Note: the PDK is modified. The flow below ran on ASAP7 with modified .lib files, in which the cells' delays, pin capacitances and power were randomly rescaled. The results are therefore not those of the original ASAP7. The other PDK files (.lef, .gds, wire RC) are unchanged.

### src/rtl/matriz_serializador.sv
// -----------------------------------------------------------------------------
// matriz_serializador
//
// Purpose:
//   Takes one packed N_ELEM x ELEM_W result matrix, plus its overflow flag,
//   from the ALU matrix unit and sends it on to the write-back path. The matrix
//   is captured on a start pulse and then sent one element per beat over a
//   valid/ready handshake, in row-major order (element 0 first).
//
// Ports:
//   clk           rising-edge clock
//   reset_n       synchronous active-low reset
//   start         capture request; honoured only while idle
//   matriz_in     packed matrix, element i = matriz_in[i*ELEM_W +: ELEM_W]
//   overflow_in   overflow flag accompanying matriz_in
//   elem_out      current element (passed through unmodified)
//   elem_idx      index of elem_out
//   elem_valid    elem_out / elem_idx / elem_last are valid
//   elem_ready    sink accepts the beat when elem_valid & elem_ready
//   elem_last     marks the beat with index N_ELEM-1
//   overflow_out  overflow_in latched at capture, held until the next capture
//   busy          high while sending and during the done cycle
//   done          one-cycle pulse after the last beat is accepted
// -----------------------------------------------------------------------------
module matriz_serializador #(
    parameter int unsigned N_ELEM = 25,
    parameter int unsigned ELEM_W = 8,
    parameter int unsigned IDX_W  = 5
) (
    input  logic                     clk,
    input  logic                     reset_n,
    input  logic                     start,
    input  logic [N_ELEM*ELEM_W-1:0] matriz_in,
    input  logic                     overflow_in,
    output logic [ELEM_W-1:0]        elem_out,
    output logic [IDX_W-1:0]         elem_idx,
    output logic                     elem_valid,
    input  logic                     elem_ready,
    output logic                     elem_last,
    output logic                     overflow_out,
    output logic                     busy,
    output logic                     done
);

    typedef enum logic [1:0] {
        StIdle,
        StSend,
        StDone
    } state_t;

    localparam logic [IDX_W-1:0] LastIdx = IDX_W'(N_ELEM - 1);

    state_t                     state_q;
    logic [IDX_W-1:0]           idx_q;
    logic [N_ELEM*ELEM_W-1:0]   shadow_q;
    logic                       overflow_q;

    logic                       in_send;

    always_ff @(posedge clk) begin
        if (!reset_n) begin
            state_q    <= StIdle;
            idx_q      <= '0;
            shadow_q   <= '0;
            overflow_q <= 1'b0;
        end else begin
            unique case (state_q)
                StIdle: begin
                    // Capture happens only here, so a start while busy can never
                    // disturb the shadow copy or the latched overflow flag.
                    if (start) begin
                        shadow_q   <= matriz_in;
                        overflow_q <= overflow_in;
                        idx_q      <= '0;
                        state_q    <= StSend;
                    end
                end
                StSend: begin
                    // elem_valid is constant in this state, so acceptance is just ready.
                    if (elem_ready) begin
                        if (idx_q == LastIdx) begin
                            idx_q   <= '0;
                            state_q <= StDone;
                        end else begin
                            idx_q <= idx_q + 1'b1;
                        end
                    end
                end
                StDone: begin
                    state_q <= StIdle;
                end
                default: begin
                    state_q <= StIdle;
                end
            endcase
        end
    end

    // Outputs are decoded from state, idx and the shadow copy only; elem_ready
    // steers the next state but never feeds an output combinationally.
    always_comb begin
        in_send      = (state_q == StSend);
        elem_valid   = in_send;
        elem_idx     = idx_q;
        elem_last    = in_send && (idx_q == LastIdx);
        elem_out     = '0;
        if (in_send) begin
            elem_out = shadow_q[32'(idx_q) * ELEM_W +: ELEM_W];
        end
        overflow_out = overflow_q;
        busy         = (state_q == StSend) || (state_q == StDone);
        done         = (state_q == StDone);
    end

endmodule

### config.mk
export PLATFORM = asap7
export DESIGN_NAME = matriz_serializador
export DESIGN_NICKNAME = d
export VERILOG_FILES = /design/src/rtl/matriz_serializador.sv
export SDC_FILE = /design/constraint.sdc
export NUM_CORES = 1
export LEC_CHECK = 0
export BUFFER_PORTS_ARGS = -buffer_cell BUFx4_ASAP7_75t_R
export CORE_MARGIN = 0.5
export CORE_UTILIZATION = 52
export CORNER = WC
export CTS_CLUSTER_DIAMETER = 10
export DETAILED_ROUTE_END_ITERATION = 8
export GPL_TIMING_DRIVEN = 0
export PLACE_DENSITY = 0.75
export RECOVER_POWER = 100
export SETUP_SLACK_MARGIN = 5.0
export SLEW_MARGIN = 30
export SYNTH_ARGS = -nofsm -noshare
export SYNTH_HDL_FRONTEND = slang
export SYNTH_SLANG_ARGS = --single-unit
export WC_NLDM_LIB_FILES = /design/modified/asap7sc7p5t_AO_RVT_SS_nldm_211120.lib /design/modified/asap7sc7p5t_INVBUF_RVT_SS_nldm_220122.lib /design/modified/asap7sc7p5t_OA_RVT_SS_nldm_211120.lib /design/modified/asap7sc7p5t_SIMPLE_RVT_SS_nldm_211120.lib /design/modified/asap7sc7p5t_SEQ_RVT_SS_nldm_220123.lib
### constraint.sdc
# times in ps, capacitances in fF
create_clock -name clk -period 687 [get_ports clk]
set_input_delay 137.4 -clock clk [delete_from_list [all_inputs] [get_ports clk]]
set_output_delay 137.4 -clock clk [all_outputs]
set_load 5 [all_outputs]
### asap7_excerpts/config.mk
# Excerpt of asap7/config.mk
# A value set with ?= is a default, which the design's own settings replace.
export DONT_USE_CELLS          = *x1p*_ASAP7* *xp*_ASAP7*
export DONT_USE_CELLS          += SDF* ICG*
export IO_PLACER_H             ?= M4
export IO_PLACER_V             ?= M5
export MIN_ROUTING_LAYER       ?= M2
export MIN_CLK_ROUTING_LAYER   ?= M4
export MAX_ROUTING_LAYER       ?= M7
### asap7_excerpts/tech.lef
# Excerpt of asap7/lef/asap7_tech_1x_201209.lef
LAYER M1
  TYPE ROUTING ;
  DIRECTION VERTICAL ;
  PITCH 0.036 ;
  WIDTH 0.018 ;
END M1
LAYER M2
  TYPE ROUTING ;
  DIRECTION HORIZONTAL ;
  WIDTH 0.018 ;
  PITCH 0.045 0.036 ;
END M2
LAYER M3
  TYPE ROUTING ;
  DIRECTION VERTICAL ;
  PITCH 0.036 ;
  WIDTH 0.018 ;
END M3
LAYER M4
  TYPE ROUTING ;
  DIRECTION HORIZONTAL ;
  PITCH 0.048 ;
  WIDTH 0.024 ;
END M4
LAYER M5
  TYPE ROUTING ;
  DIRECTION VERTICAL ;
  PITCH 0.048 ;
  WIDTH 0.024 ;
END M5
LAYER M6
  TYPE ROUTING ;
  DIRECTION HORIZONTAL ;
  PITCH 0.064 ;
  WIDTH 0.032 ;
END M6
LAYER M7
  TYPE ROUTING ;
  DIRECTION VERTICAL ;
  PITCH 0.064 ;
  WIDTH 0.032 ;
  TYPE ROUTING ;
  DIRECTION VERTICAL ;
END M7
# Excerpt of asap7/lef/asap7sc7p5t_28_R_1x_220121a.lef
SITE asap7sc7p5t
  CLASS CORE ;
  SIZE 0.054 BY 0.270 ;
END asap7sc7p5t
### asap7_excerpts/setRC.tcl
# Excerpt of asap7/setRC.tcl
# kohm/um and fF/um, for estimates until the routed wires are extracted.
set_layer_rc -layer M2 -resistance 4.62311E-02 -capacitance 1.84542E-01
set_layer_rc -layer M3 -resistance 3.63251E-02 -capacitance 1.53955E-01
set_layer_rc -layer M4 -resistance 2.03083E-02 -capacitance 1.89434E-01
set_layer_rc -layer M5 -resistance 1.93005E-02 -capacitance 1.71593E-01
set_layer_rc -layer M6 -resistance 1.18619E-02 -capacitance 1.76146E-01
set_layer_rc -layer M7 -resistance 1.25311E-02 -capacitance 1.47030E-01
set_wire_rc -signal -resistance 3.23151E-02 -capacitance 1.73323E-01
set_wire_rc -clock -resistance 5.13971E-02 -capacitance 1.44549E-01
### asap7_excerpts/modified/cells.lib
/* modified .lib: these are not the original PDK's values */
/* Excerpt of the modified library that the flow read. Cells: for some kinds of gate, the type with
   the most total area after synthesis. It also covers part of the worst setup path after synthesis.
   Delay tables are given for some arcs of that path, cut to the rows and columns near its slews and
   loads. Of an arc's conditions, only those that set its delay on the path are kept. The other
   tables are samples, cut to their first index points. All files have the units and conditions of
   the first. Everything else is left out. */
/* /design/modified/asap7sc7p5t_AO_RVT_SS_nldm_211120.lib (modified) */
library (asap7sc7p5t_AO_RVT_SS_nldm_211120) {
  delay_model : table_lookup;
  capacitive_load_unit (1,ff);
  leakage_power_unit : "1pW";
  time_unit : "1ps";
  voltage_unit : "1V";
  nom_voltage : 0.63;
  lu_table_template (delay_template_7x7_x1) {
    variable_1 : input_net_transition;
    variable_2 : total_output_net_capacitance;
  }
  cell (AO21x1_ASAP7_75t_R) {
    area : 0.08748;
    leakage_power () {
      value : 1962.55;
    }
    pin (Y) {
      direction : output;
      function : "(A1 * A2) + (B)";
    }
    pin (A1) {
      direction : input;
      capacitance : 0.524796;
    }
    pin (A2) {
      direction : input;
      capacitance : 0.538817;
    }
    pin (B) {
      direction : input;
      capacitance : 0.539724;
    }
  }
  cell (AO33x2_ASAP7_75t_R) {
    area : 0.1458;
    pin (Y) {
      direction : output;
      function : "(A1 * A2 * A3) + (B1 * B2 * B3)";
      timing () {
        related_pin : "B2";
        timing_sense : positive_unate;
        timing_type : combinational;
        when : "(A1 * A2 * !A3 * B1 * B3)";
        cell_fall (delay_template_7x7_x1) {
          index_1 ("10, 20, 40, 80");
          index_2 ("1.44, 2.88");
          values ( \
            "65.8959, 73.0489", \
            "68.8626, 76.0265", \
            "75.2588, 82.4246", \
            "89.4776, 96.6042" \
          );
        }
      }
    }
    pin (A1) {
      direction : input;
      capacitance : 0.466301;
    }
    pin (A2) {
      direction : input;
      capacitance : 0.402975;
    }
    pin (A3) {
      direction : input;
      capacitance : 0.437351;
    }
    pin (B1) {
      direction : input;
      capacitance : 0.499953;
    }
    pin (B2) {
      direction : input;
      capacitance : 0.441042;
    }
    pin (B3) {
      direction : input;
      capacitance : 0.462196;
    }
  }
}
/* /design/modified/asap7sc7p5t_INVBUF_RVT_SS_nldm_220122.lib (modified) */
library (asap7sc7p5t_INVBUF_RVT_SS_nldm_211120) {
  lu_table_template (delay_template_7x7_x1) {
    variable_1 : input_net_transition;
    variable_2 : total_output_net_capacitance;
  }
  power_lut_template (power_template_7x7_x1) {
    variable_1 : input_transition_time;
    variable_2 : total_output_net_capacitance;
  }
  cell (BUFx2_ASAP7_75t_R) {
    area : 0.0729;
    leakage_power () {
      value : 2527.11;
    }
    pin (Y) {
      direction : output;
      function : "A";
      internal_power () {
        related_pin : "A";
        rise_power (power_template_7x7_x1) {
          index_1 ("5, 10, 20");
          index_2 ("1.44, 2.88");
          values ( \
            "0.151997, 0.15892", \
            "0.149896, 0.156587", \
            "0.145272, 0.150942" \
          );
        }
      }
    }
    pin (A) {
      direction : input;
      capacitance : 0.511565;
    }
  }
  cell (BUFx3_ASAP7_75t_R) {
    area : 0.08748;
    pin (Y) {
      direction : output;
      function : "A";
      timing () {
        related_pin : "A";
        timing_sense : positive_unate;
        timing_type : combinational;
        cell_rise (delay_template_7x7_x1) {
          index_1 ("40, 80");
          index_2 ("5.76, 11.52");
          values ( \
            "61.5635, 79.1326", \
            "75.5104, 93.2137" \
          );
        }
      }
    }
    pin (A) {
      direction : input;
      capacitance : 0.593584;
    }
  }
  cell (INVx1_ASAP7_75t_R) {
    area : 0.04374;
    leakage_power () {
      value : 898.091;
    }
    pin (Y) {
      direction : output;
      function : "!A";
    }
    pin (A) {
      direction : input;
      capacitance : 0.4688;
    }
  }
  cell (INVx2_ASAP7_75t_R) {
    area : 0.05832;
    pin (Y) {
      direction : output;
      function : "!A";
      timing () {
        related_pin : "A";
        timing_sense : negative_unate;
        timing_type : combinational;
        cell_rise (delay_template_7x7_x1) {
          index_1 ("40, 80, 160");
          index_2 ("2.88, 5.76");
          values ( \
            "42.9708, 59.6714", \
            "57.5038, 81.0203", \
            "76.0964, 108.825" \
          );
        }
      }
    }
    pin (A) {
      direction : input;
      capacitance : 0.898582;
    }
  }
}
/* /design/modified/asap7sc7p5t_OA_RVT_SS_nldm_211120.lib (modified) */
library (asap7sc7p5t_OA_RVT_SS_nldm_211120) {
  lu_table_template (delay_template_7x7_x1) {
    variable_1 : input_net_transition;
    variable_2 : total_output_net_capacitance;
  }
  power_lut_template (power_template_7x7_x1) {
    variable_1 : input_transition_time;
    variable_2 : total_output_net_capacitance;
  }
  cell (OA211x2_ASAP7_75t_R) {
    area : 0.11664;
    leakage_power () {
      value : 2132.48;
    }
    pin (Y) {
      direction : output;
      function : "(A1 * B * C) + (A2 * B * C)";
      internal_power () {
        related_pin : "C";
        when : "(!A1 * A2 * B)";
        rise_power (power_template_7x7_x1) {
          index_1 ("5, 10");
          index_2 ("1.44, 2.88, 5.76");
          values ( \
            "0.288408, 0.295966, 0.306712", \
            "0.287052, 0.294632, 0.305478" \
          );
        }
      }
    }
    pin (A1) {
      direction : input;
      capacitance : 0.452518;
    }
    pin (A2) {
      direction : input;
      capacitance : 0.481403;
    }
    pin (B) {
      direction : input;
      capacitance : 0.364942;
    }
    pin (C) {
      direction : input;
      capacitance : 0.375156;
    }
  }
  cell (OA21x2_ASAP7_75t_R) {
    area : 0.10206;
    pin (Y) {
      direction : output;
      function : "(A1 * B) + (A2 * B)";
      timing () {
        related_pin : "A2";
        timing_sense : positive_unate;
        timing_type : combinational;
        cell_fall (delay_template_7x7_x1) {
          index_1 ("10, 20, 40");
          index_2 ("1.44, 2.88");
          values ( \
            "58.5179, 66.7769", \
            "62.7856, 71.0524", \
            "72.4608, 80.686" \
          );
        }
      }
    }
    pin (A1) {
      direction : input;
      capacitance : 0.513005;
    }
    pin (A2) {
      direction : input;
      capacitance : 0.542924;
    }
    pin (B) {
      direction : input;
      capacitance : 0.531608;
    }
  }
}
/* /design/modified/asap7sc7p5t_SIMPLE_RVT_SS_nldm_211120.lib (modified) */
library (asap7sc7p5t_SIMPLE_RVT_SS_nldm_211120) {
  lu_table_template (delay_template_7x7_x1) {
    variable_1 : input_net_transition;
    variable_2 : total_output_net_capacitance;
  }
  cell (AND2x2_ASAP7_75t_R) {
    area : 0.08748;
    leakage_power () {
      value : 3387.69;
    }
    pin (Y) {
      direction : output;
      function : "(A * B)";
      timing () {
        related_pin : "A";
        timing_sense : positive_unate;
        timing_type : combinational;
        cell_rise (delay_template_7x7_x1) {
          index_1 ("5, 10");
          index_2 ("1.44, 2.88, 5.76");
          values ( \
            "38.2477, 45.9167, 59.4243", \
            "40.1751, 47.8404, 61.3574" \
          );
        }
      }
    }
    pin (A) {
      direction : input;
      capacitance : 0.371422;
    }
    pin (B) {
      direction : input;
      capacitance : 0.407022;
    }
  }
  cell (NAND2x1_ASAP7_75t_R) {
    area : 0.08748;
    leakage_power () {
      value : 1101.49;
    }
    pin (Y) {
      direction : output;
      function : "(!A) + (!B)";
      timing () {
        related_pin : "A";
        timing_sense : negative_unate;
        timing_type : combinational;
        cell_fall (delay_template_7x7_x1) {
          index_1 ("40, 80, 160");
          index_2 ("0.72, 1.44");
          values ( \
            "23.0911, 28.2612", \
            "29.3904, 36.2198", \
            "36.3756, 46.1633" \
          );
        }
      }
    }
    pin (A) {
      direction : input;
      capacitance : 0.887903;
    }
    pin (B) {
      direction : input;
      capacitance : 0.887466;
    }
  }
  cell (NOR2x1_ASAP7_75t_R) {
    area : 0.08748;
    leakage_power () {
      value : 960.296;
    }
    pin (Y) {
      direction : output;
      function : "(!A * !B)";
      timing () {
        related_pin : "A";
        timing_sense : negative_unate;
        timing_type : combinational;
        cell_rise (delay_template_7x7_x1) {
          index_1 ("5, 10");
          index_2 ("0.72, 1.44");
          values ( \
            "15.897, 21.1981", \
            "17.7576, 23.098" \
          );
        }
      }
    }
    pin (A) {
      direction : input;
      capacitance : 0.893195;
    }
    pin (B) {
      direction : input;
      capacitance : 0.907871;
    }
  }
  cell (OR2x2_ASAP7_75t_R) {
    area : 0.08748;
    leakage_power () {
      value : 2906.03;
    }
    pin (Y) {
      direction : output;
      function : "(A) + (B)";
      timing () {
        related_pin : "A";
        timing_sense : positive_unate;
        timing_type : combinational;
        cell_rise (delay_template_7x7_x1) {
          index_1 ("5, 10, 20");
          index_2 ("1.44, 2.88");
          values ( \
            "34.9862, 42.1027", \
            "37.5118, 44.6215", \
            "42.2972, 49.3886" \
          );
        }
      }
    }
    pin (A) {
      direction : input;
      capacitance : 0.435191;
    }
    pin (B) {
      direction : input;
      capacitance : 0.447875;
    }
  }
  cell (XNOR2x2_ASAP7_75t_R) {
    area : 0.16038;
    leakage_power () {
      value : 4559.14;
    }
    pin (Y) {
      direction : output;
      function : "(A * B) + (!A * !B)";
      timing () {
        related_pin : "A";
        timing_sense : positive_unate;
        timing_type : combinational;
        when : "B";
        cell_rise (delay_template_7x7_x1) {
          index_1 ("5, 10, 20");
          index_2 ("1.44, 2.88");
          values ( \
            "39.3156, 46.5713", \
            "40.9472, 48.2055", \
            "44.163, 51.408" \
          );
        }
      }
    }
    pin (A) {
      direction : input;
      capacitance : 0.75784;
    }
    pin (B) {
      direction : input;
      capacitance : 0.721384;
    }
  }
}
/* /design/modified/asap7sc7p5t_SEQ_RVT_SS_nldm_220123.lib (modified) */
library (asap7sc7p5t_SEQ_RVT_SS_nldm_220123) {
  lu_table_template (delay_template_7x7) {
    variable_1 : input_net_transition;
    variable_2 : total_output_net_capacitance;
  }
  power_lut_template (passive_power_template_7x1) {
    variable_1 : input_transition_time;
  }
  cell (DFFHQNx1_ASAP7_75t_R) {
    area : 0.2916;
    leakage_power () {
      value : 2329.7;
    }
    pin (QN) {
      direction : output;
      function : "IQN";
      timing () {
        related_pin : "CLK";
        timing_sense : non_unate;
        timing_type : rising_edge;
        cell_fall (delay_template_7x7) {
          index_1 ("5, 10, 20");
          index_2 ("0.72, 1.44, 2.88, 5.76");
          values ( \
            "91.0052, 101.972, 119.235, 144.367", \
            "93.3982, 104.359, 121.639, 146.779", \
            "98.175, 109.136, 126.404, 151.553" \
          );
        }
      }
    }
    pin (CLK) {
      direction : input;
      capacitance : 0.37071;
      internal_power () {
        when : "(!D * !QN)";
        fall_power (passive_power_template_7x1) {
          index_1 ("5, 10, 20");
          values ( \
            "0.559614, 0.557007, 0.551926" \
          );
        }
      }
    }
    pin (D) {
      direction : input;
      capacitance : 0.435523;
    }
    ff (IQN,IQNN) {
      clocked_on : "CLK";
      next_state : "!D";
    }
  }
}
(results with the modified .lib)
# The excerpt's cells in the synthesized netlist
synth_cell_usage:
  columns: ["cell", "n", "area_um2"]
  rows:
  - ["DFFHQNx1", 208, 60.653]
  - ["OA211x2", 245, 28.577]
  - ["BUFx2", 278, 20.266]
  - ["NAND2x1", 221, 19.333]
  - ["AO21x1", 61, 5.336]
  - ["AND2x2", 57, 4.986]
  - ["OR2x2", 47, 4.112]
  - ["BUFx3", 27, 2.362]
  - ["INVx1", 45, 1.968]
  - ["OA21x2", 15, 1.531]
  - ["AO33x2", 6, 0.875]
  - ["NOR2x1", 6, 0.525]
  - ["INVx2", 3, 0.175]
  - ["XNOR2x2", 1, 0.160]
  - ["other types (17)", 66, 9.608]
  - ["all cells", 1286, 160.467]

# Worst setup path after synthesis, arc by arc
# Ideal clock, no wire load.
synth_path_start:
  kind: "reg2out"
  launch_clk_at_ps: 0.0
synth_path_arcs:
  columns: ["cell", "arc", "edge_in_out", "input_transition_ps", "load_cap_fF", "arc_delay_ps", "t_out_ps"]
  rows:
  - ["DFFHQNx1", "CLK to QN", "rise to fall", 0.0, 2.51, 112.4, 112.4]
  - ["INVx2", "A to Y", "fall to rise", 67.6, 3.56, 58.0, 170.4]
  - ["BUFx3", "A to Y", "rise to rise", 70.2, 6.72, 75.0, 245.5]
  - ["BUFx2", "A to Y", "rise to rise", 54.4, 10.27, 97.3, 342.8]
  - ["NAND2x1", "A to Y", "rise to fall", 108.7, 0.44, 28.8, 371.6]
  - ["AO33x2", "B2 to Y", "fall to fall", 27.1, 0.54, 66.7, 438.3]
  - ["OA21x2", "A2 to Y", "fall to fall", 21.9, 1.00, 61.2, 499.5]
  - ["OA31x2", "A3 to Y", "fall to fall", 24.5, 5.00, 83.0, 582.5]
synth_path_end:
  t_arrival_ps: 582.5
  t_required_ps: 549.6
  path_slack_ps: -32.9

(results with the modified .lib)
==> impl_metrics.ini <==
[timing]
post-route-min-period_ps = 996.1
drv_slew = 0
setup_viol = 171
fin_crit_sh_pct = 145.0
hold_violations = 0
rsz0062_at_grt = yes
tns_ps = -6477
relSlewSlack_pct = 62.70
finalClockSkew_ps = 14.93
hold_ws_ps = 24.99
fmax_mhz = 1004
setup_ws_ps = -309.1
worstMarginPinSlew_ps = 119.4

[setup_path]
arrival_ps = 859
start_kind = flip-flop
worstPathRequired_ps = 550
endpoint_kind = output port
worst-setup-path-type = reg2out
cp_max_fo = 6

[grt]
grt_max_degree = 12
globalRouteOverflowTotal = 0
grt_pass1_vias = 11467
grt_usage_pct = 14.06
grt_pass1_wl_um = 6030

[detailed_routing]
drt_iter0_drc = 323
via_per_inst = 7.323
wl_um = 4019
vias = 12464
drc_errors = 0
first_pass_iters = 4
routedWlPerCell_um = 2.361
ant_nets = 0

[synth]
ys_top_cells_by_area = DFFHQNx1 38%, OA211x2 18%, BUFx2 13%
yosysSeqAreaShare_pct = 37.80
synth_cells = 1286
ys_seq_elements = 208
synthesis.nets = 1491
synth_warnings = 1
ys_types = 31
ys.flop_type = DFFHQNx1
ys_async_sr_fraction_pct = 0
synth_area_leader_cell = DFFHQNx1
syn_area_um2 = 160.5
yosys.area.top_type_share_pct = 37.80
synth.avg_cell_area_um2 = 0.1248

[final_layout]
nNetsFinal = 1763
finalNonFillerCells = 1702
num_antenna_cells = 0
drive_above_1_share_pct = 62.26
final_common_cell = BUFx2
area_growth_pct = 23.95
mostFrequentLayoutCells = 269 x BUFx2, 245 x OA211x2, 221 x NAND2x1

[power_and_ir_drop]
p_per_area_mw_per_mm2 = 4289
p_sw_mw = 0.1680
swShare_pct = 19.70
power.share.sequential_pct = 46.9
cell_internal_pwr_mw = 0.6818
power_frac_clock_pct = 27.1
p_leak_nw = 3123
ir_worst_vdd_mv = 1.485
p_comb_share_pct = 26.0

[clock_tree]
root_buffer = BUFx4
clk_pin_slew_ps = 33
clk_latency_ps = 206
clockBufferDepth = 3
clkSinkCount = 208
numCtsBuffers = 25
cts_tree = built
cts_max_level = 1

[outcome]
status = finished, violations left
violations = negative setup slack

[floorplanning]
die_x_um = 18.57
initial_core_util_pct = 53.08
core_area_um2 = 302.3
num_io_pins = 223
row_count = 64
die_h_um = 18.57
die_area_um2 = 344.7

[place]
portBuffers = 221
place.detailed.hpwl_um = 3029
dp.cells = 1635
place.gp.congestion = 0.5623

[min_path]
hp-class = in2reg

[flow_run]
drv_cap = 0
==> flip-flops by register name, summed over array words and instances (netlist names) <==
signal and flops:
state_q 2, elem_idx 5, overflow_out 1, shadow_q 200
==> path summary, 6_finish.rpt <==
kind / startpoint / endpoint / slack, ps / depth (start not counted)
worst max-delay path: elem_idx[0] / elem_out[6] / -309 / 8
worst min-delay path: elem_ready / state_q[1] / 25 / 3
worst max register to register: state_q[1] / shadow_q[131] / -36 / 8
worst min register to register: state_q[0] / elem_idx[1] / 199 / 3
==> synthesized netlist by cell type, types with 3 or more instances <==
cell	n
NOR2x1	6
OR3x1	12
AO21x1	61
BUFx2	278
BUFx3	27
OR2x2	47
AND4x1	3
NAND2x1	221
BUFx6f	3
INVx1	45
AO33x2	6
OA211x2	245
DFFHQNx1	208
AND3x1	6
OA21x2	15
INVx2	3
OA31x2	4
AO211x2	3
OAI21x1	5
AOI221x1	10
AO222x2	3
AO221x1	8
AND2x2	57
OAI22x1	3
==> through the flow <==
step                      power [mW]  utilization [%]  setup slack, ps  cell area [um2]
after global routing          0.8726            65.79           -333.7            198.9
after floorplan               0.5799                -           -23.48            161.1
after global placement        0.6260            61.96           -159.3            187.3
final                         0.8530            65.79           -309.1            198.9
after CTS                     0.8523            65.50           -307.7            198.0
after detailed placement      0.6271            61.96           -167.4            187.3
==> cell families (layout without fill, tap and decap cells) <==
| family | count (synthesis) | count (layout) | share of synthesized area (%) |
|---|---|---|---|
| AO/OA/AOI/OAI | 363 | 363 | 26.58 |
| buffers and inverters | 359 | 647 | 16.06 |
| AND/OR/NAND/NOR | 355 | 355 | 19.46 |
| flip-flops | 208 | 208 | 37.80 |
| XOR/XNOR | 1 | 1 | 0.09995 |
==> power by group through the flow <==
stage / clock, mW / combinational [mW] / sequential, mW
CTS: 0.233 / 0.220 / 0.400
finish: 0.231 / 0.222 / 0.400
global route: 0.242 / 0.229 / 0.401
global placement: 0 / 0.213 / 0.413
detailed placement: 0 / 0.215 / 0.413
floorplan: 0 / 0.170 / 0.410
==> metal layers <==
layer	track usage (%)	routed length [um]
M2	34.42	1494
M3	28.09	1896
M4	3.334	497
M5	2.617	131
M6	0	0
M7	0	0
==> worst max-delay path: stages (launching register included) <==
cell	delay, ps
DFFHQNx1	148
BUFx6f	78
BUFx6f	49
NAND2x1	16
OA211x2	90
OR3x1	62
AO221x1	53
OA211x2	98
BUFx6f	55
==> repair_timing <==
item	4_1_cts	5_1_grt
endpoints found under the setup margin	16	158
resized for setup	89	32
pin swaps	18	14
gates cloned	3	0
setup buffers	24	3
hold buffers	1	0
endpoints found under the hold margin	1	0
==> cell type report <==
| class | instances | area, um2 |
|---|---|---|
| Buffer | 305 | 25.21 |
| Clock buffer | 34 | 5.701 |
| Clock inverter | 9 | 0.4666 |
| Fill cell | 1604 | 103.4 |
| Inverter | 49 | 2.493 |
| Multi-Input combinational cell | 719 | 74.39 |
| Sequential cell | 208 | 60.65 |
| Tap cell | 128 | 3.732 |
| Timing Repair Buffer | 249 | 26.20 |
| Timing Repair inverter | 1 | 0.05832 |
No activity file was read; power rests on OpenSTA's default activity.
